<file path="src/rtl/hier_node_rr_hub.sv">
// Hierarchy hub node: NUM_CHILD one-entry capture slots with saturating
// per-channel counters, merged onto one valid/ready stream by round-robin.
module hier_node_rr_hub #(
    parameter int NUM_CHILD = 5,
    parameter int DATA_W    = 8,
    parameter int CNT_W     = 16,
    parameter int ID_W      = $clog2(NUM_CHILD)
) (
    input  logic                        clk,
    input  logic                        rst_n,
    input  logic                        en,
    input  logic                        clear,
    input  logic [NUM_CHILD-1:0]        child_evt,
    input  logic [NUM_CHILD*DATA_W-1:0] child_data,
    output logic                        out_valid,
    input  logic                        out_ready,
    output logic [ID_W-1:0]             out_id,
    output logic [DATA_W-1:0]           out_data,
    output logic [CNT_W-1:0]            out_count,
    output logic [NUM_CHILD-1:0]        overflow
);

    logic [NUM_CHILD-1:0] r_full;
    logic [NUM_CHILD-1:0] r_ovf;
    logic [DATA_W-1:0]    r_sdata [NUM_CHILD];
    logic [CNT_W-1:0]     r_scnt  [NUM_CHILD];
    logic [CNT_W-1:0]     r_cnt   [NUM_CHILD];
    logic [ID_W-1:0]      r_ptr;
    logic                 r_valid;
    logic [ID_W-1:0]      r_id;
    logic [DATA_W-1:0]    r_data;
    logic [CNT_W-1:0]     r_count;

    logic                 w_found;
    logic                 w_take;
    logic [ID_W-1:0]      w_gnt;
    logic [ID_W-1:0]      w_ptr_nxt;
    logic [NUM_CHILD-1:0] w_gvec;
    logic [NUM_CHILD-1:0] w_cap;
    logic [NUM_CHILD-1:0] w_drop;
    logic [CNT_W-1:0]     w_base [NUM_CHILD];
    logic [CNT_W-1:0]     w_inc  [NUM_CHILD];

    // Rotating search starting at r_ptr; first full slot wins.
    always_comb begin
        int idx;
        w_found = 1'b0;
        w_gnt   = '0;
        idx     = 0;
        for (int k = 0; k < NUM_CHILD; k++) begin
            idx = int'(r_ptr) + k;
            if (idx >= NUM_CHILD) idx = idx - NUM_CHILD;
            if (!w_found && r_full[idx]) begin
                w_found = 1'b1;
                w_gnt   = ID_W'(idx);
            end
        end
        w_take    = w_found && (!r_valid || out_ready);
        w_ptr_nxt = (w_gnt == ID_W'(NUM_CHILD - 1)) ? '0 : w_gnt + 1'b1;
        w_gvec    = '0;
        if (w_take) w_gvec[w_gnt] = 1'b1;
    end

    // A slot being granted this cycle can take a new event at once.
    always_comb begin
        for (int i = 0; i < NUM_CHILD; i++) begin
            w_base[i] = clear ? '0 : r_cnt[i];
            w_inc[i]  = (&w_base[i]) ? w_base[i] : w_base[i] + 1'b1;
            w_cap[i]  = en && child_evt[i] && (!r_full[i] || w_gvec[i]);
            w_drop[i] = en && child_evt[i] && !w_cap[i];
        end
    end

    always_ff @(posedge clk or negedge rst_n) begin
        if (!rst_n) begin
            r_full  <= '0;
            r_ovf   <= '0;
            r_ptr   <= '0;
            r_valid <= 1'b0;
            r_id    <= '0;
            r_data  <= '0;
            r_count <= '0;
            for (int i = 0; i < NUM_CHILD; i++) begin
                r_sdata[i] <= '0;
                r_scnt[i]  <= '0;
                r_cnt[i]   <= '0;
            end
        end else begin
            if (w_take) begin
                r_ptr   <= w_ptr_nxt;
                r_valid <= 1'b1;
                r_id    <= w_gnt;
                r_data  <= r_sdata[w_gnt];
                r_count <= r_scnt[w_gnt];
            end else if (out_ready) begin
                r_valid <= 1'b0;
            end
            for (int i = 0; i < NUM_CHILD; i++) begin
                if (w_cap[i]) begin
                    r_full[i]  <= 1'b1;
                    r_sdata[i] <= child_data[i*DATA_W +: DATA_W];
                    r_scnt[i]  <= w_inc[i];
                    r_cnt[i]   <= w_inc[i];
                end else begin
                    if (w_gvec[i]) r_full[i] <= 1'b0;
                    r_cnt[i] <= w_base[i];
                end
                r_ovf[i] <= (r_ovf[i] && !clear) || w_drop[i];
            end
        end
    end

    assign out_valid = r_valid;
    assign out_id    = r_id;
    assign out_data  = r_data;
    assign out_count = r_count;
    assign overflow  = r_ovf;

endmodule
</file>
<file path="config.mk">
export PLATFORM = asap7
export DESIGN_NAME = hier_node_rr_hub
export DESIGN_NICKNAME = d
export VERILOG_FILES = /design/src/rtl/hier_node_rr_hub.sv
export SDC_FILE = /design/constraint.sdc
export NUM_CORES = 1
export LEC_CHECK = 0
export BUFFER_PORTS_ARGS = -buffer_cell BUFx4_ASAP7_75t_R
export CORE_MARGIN = 1
export CORE_UTILIZATION = 30
export CORNER = BC
export DETAILED_ROUTE_END_ITERATION = 7
export GPL_ROUTABILITY_DRIVEN = 0
export PLACE_DENSITY_LB_ADDON = 0.12
export SLEW_MARGIN = 40
export SYNTH_ARGS = -nofsm -noshare
export SYNTH_HDL_FRONTEND = slang
export SYNTH_SLANG_ARGS = --single-unit
</file>
<file path="constraint.sdc">
# times in ps, capacitances in fF
create_clock -name clk -period 434 [get_ports clk]
set_input_delay 65.1 -clock clk [delete_from_list [all_inputs] [get_ports clk]]
set_output_delay 65.1 -clock clk [all_outputs]
set_load 5 [all_outputs]
</file>
==> flow_metrics.py <==
metrics = {
    "power": {
        "switching_power_mw": 2.12,
        "p_clk_share_pct": 14.7,
        "powerDensity_nw_per_um2": 20100,
        "ir_drop_mv": 8.40,
        "combPwrFrac_pct": 57.3,
        "p_int_mw": 2.73,
        "swShare_pct": 43.8,
        "seqPwrFrac_pct": 28.0,
        "p_leak_nw": 120,
    },
    "clock_tree": {
        "clk_latency_ps": 67,
        "cts-root-buf": "BUFx8",
        "cts.clk_slew.worst_paths_ps": 13,
        "clock-sinks": 241,
        "clockBufferDepth": 3,
        "cts_setup_buffers": 0,
        "cts_resized": 0,
        "h-tree-depth": 1,
        "numCtsBuffers": 16,
        "cts_hold_buf": 0,
        "cts_tree": "done",
    },
    "timing": {
        "relSlewSlack_pct": 39.1,
        "period_needed_ps": 408,
        "post-route-period-util_pct": 94.1,
        "max_freq_mhz": 2450,
        "timing.setup.tns_ps": 0,
        "finalHoldViolations": 0,
        "fin_hold_ws_ps": 4.13,
        "clock-skew-final_ps": 6.94,
        "rsz0062_at_grt": "no",
        "worst_slew_pin_slew_ps": 195,
        "fin_ws_ps": 25.8,
        "slew_violations": 0,
        "setup_violations": 0,
    },
    "min_path": {
        "hold_class": "in2async",
    },
    "routing": {
        "drtIter0Drc": 375,
        "drcViolationCount": 0,
        "ant_nets": 0,
        "num_vias": 14800,
        "wl_per_cell_um": 2.73,
        "via_per_inst": 7.49,
        "firstDrtPassIters": 4,
        "detail_route.wirelength_um": 5410,
    },
    "setup_path": {
        "reg2reg_slack_ps": 26,
        "r2r_end": "r_cnt[71]$_DFF_PN0_",
        "end_kind": "flip-flop",
        "critical_path_class": "reg2reg",
        "crit_fanout": 37,
        "worst_ep_required_time_ps": 486,
        "critPathCapture": "r_cnt[71]$_DFF_PN0_",
        "reg2regPathDepth": 12,
        "critPathLaunch": "r_ptr[2]$_DFFE_PN0P_",
        "r2r_start": "r_ptr[2]$_DFFE_PN0P_",
        "cp.arrival_ps": 460,
        "cp-start-kind": "flip-flop",
    },
    "cells_and_area": {
        "final_nets": 1776,
        "multiInputGateArea_um2": 107,
        "fill_cells": 3393,
        "syn2layout_area_growth_pct": 14.2,
        "seq_area_um2": 91.4,
        "drive_above_1_share_pct": 27.4,
        "num_antenna_cells": 0,
    },
    "synth": {
        "syn-instance-count": 1436,
        "synth_cell_types": 45,
        "ys_ff_latch": 241,
        "ys_seq_area_share_pct": 43.2,
        "syn_avg_cell_area_um2": 0.147,
        "synth_ff_type": "DFFASRHQNx1",
        "synth_top_area_share_pct": 43.2,
        "yosys_warnings": 1,
        "ys_async_sr_fraction_pct": 100,
        "syn-cell-area_um2": 211,
        "synth_largest_area_cell": "DFFASRHQNx1",
        "synth_area_leaders": "DFFASRHQNx1, OA21x2, NOR2x1",
    },
    "floorplanning": {
        "start_util_pct": 30.1,
        "ioPinCount": 83,
        "die_h_um": 28.6,
        "die-area_um2": 815,
        "placeableCoreArea_um2": 702,
        "fp.dieW_um": 28.6,
        "num_rows": 98,
    },
    "placement": {
        "pre_cts_ws_ps": 34.8,
        "io_buffers": 82,
        "dp_hpwl_um": 3960,
    },
    "global_route": {
        "grt_start_max_net_pins": 104,
        "track_usage_pct": 7.73,
        "grt-ovfl-total": 0,
        "grt_pass1_wl_um": 8000,
        "grt_pass1_vias": 13000,
    },
    "run": {
        "max_cap_violations": 0,
    },
    "outcome": {
        "status": "complete, no violations",
    },
}
state kept, by name (all words and copies together), names as in the netlist:
register / flops
r_full: 5
out_id: 3
overflow: 5
out_data: 8
out_valid: 1
r_sdata: 40
out_count: 16
r_ptr: 3
r_cnt: 80
r_scnt: 80
metrics by stage:
stage               total power, mW  std cells  area, µm²  utilization (%)
global placement               4.16       1952        234             33.4
CTS                            4.87       1980        241             34.3
global route                   5.02       1982        241             34.4
floorplan                      3.67       1676        222                -
finish                         4.85       1982        241             34.4
detailed placement             4.15       1952        234             33.4
power by group through the flow:
stage / Sequential [mW] / Clock [mW] / Combinational [mW]
5_1_grt: 1.37 / 0.751 / 2.90
3_5_place_dp: 1.38 / 0 / 2.78
4_1_cts: 1.36 / 0.728 / 2.78
2_1_floorplan: 1.31 / 0 / 2.36
6_report: 1.36 / 0.714 / 2.78
3_3_place_gp: 1.38 / 0 / 2.78
cell usage in the layout, fill, tap and decap left out, drive strengths merged, types with 3 or more instances in the layout:
| cell type | Yosys | layout |
|---|---|---|
| AO221 | 3 | 3 |
| OA31 | 11 | 11 |
| AND3 | 53 | 53 |
| OAI22 | 8 | 8 |
| AO211 | 10 | 10 |
| OR2 | 46 | 46 |
| OA211 | 21 | 21 |
| XNOR2 | 42 | 42 |
| AOI221 | 9 | 9 |
| OR3 | 61 | 61 |
| AO31 | 4 | 4 |
| NOR3 | 4 | 4 |
| AND2 | 55 | 55 |
| OAI21 | 38 | 38 |
| BUF | 104 | 158 |
| NAND2 | 90 | 90 |
| DFFASRHQN | 241 | 241 |
| AOI21 | 56 | 56 |
| AO22 | 12 | 12 |
| OR5 | 18 | 18 |
| XOR2 | 10 | 10 |
| AO21 | 93 | 93 |
| NOR2 | 103 | 103 |
| TIEHI | 1 | 241 |
| AND4 | 53 | 53 |
| OR4 | 35 | 35 |
| INV | 103 | 109 |
| AO32 | 10 | 10 |
| AOI211 | 35 | 35 |
| OA21 | 100 | 100 |
| AND5 | 3 | 3 |
cells in the mapped netlist (all sizes together) (18+ instances only):
cell type,number
AND4,53
AOI211,35
XNOR2,42
OA211,21
NAND2,90
OR2,46
OR3,61
AO21,93
AND3,53
INV,103
OR4,35
OA21,100
OR5,18
OAI21,38
DFFASRHQN,241
NOR2,103
BUF,104
AOI21,56
AND2,55
area by class of cell:
class | count | share of cell area, %
inverter | 103 | 1.90
tap | 246 | 2.97
clock inverter | 6 | 0.199
tie | 241 | 4.37
sequential | 241 | 37.8
multi-input combinational | 987 | 44.2
timing repair buffer | 136 | 6.08
clock buffer | 22 | 2.45
routing by layer:
metal,global-route usage [%],vias up,wire length [µm],share of wire [%]
M6,0,0,1,0.018
M3,15.3,667,2630,49
M7,0,-,0,0
M4,1.67,82,360,6.7
M5,1.09,2,94,1.7
M1,-,5370,-,-
M2,19.7,8722,2320,43
worst max-delay path, stage by stage, from the launching register on:
cell,delay (ps)
DFFASRHQNx1,67
BUFx3,29
AND2x2,19
OAI21x1,18
AND4x2,35
AO21x1,33
OR5x1,24
BUFx3,33
AND4x1,32
AO32x1,21
BUFx6f,21
AND2x2,24
XNOR2x2,22
how the worst min path moves through the flow:
stage | startpoint | to | slack (ps) | depth (start not counted)
5_1_grt | rst_n | r_sdata[35]$_DFFE_PN0P_ | 0.2 | 1
6_report | rst_n | r_sdata[35]$_DFFE_PN0P_ | 4 | 1
2_1_floorplan | overflow[3]$_DFF_PN0_ | overflow[3]$_DFF_PN0_ | 36 | 1
4_1_cts | rst_n | r_sdata[35]$_DFFE_PN0P_ | 7 | 1
3_3_place_gp | overflow[1]$_DFF_PN0_ | overflow[1]$_DFF_PN0_ | 38 | 1
3_5_place_dp | overflow[4]$_DFF_PN0_ | overflow[4]$_DFF_PN0_ | 39 | 1
kinds of logic (layout without fill, tap and decap cells):
family	Yosys count	in the layout	share of synthesized area, %
flip-flops	241	241	43.2
AND/OR/NAND/NOR	522	522	22.8
buffers and inverters	207	267	6.31
other	1	241	0.0207
AO/OA/AOI/OAI	413	413	23.7
XOR/XNOR	52	52	3.94
(Power assumes the default switching activity.)
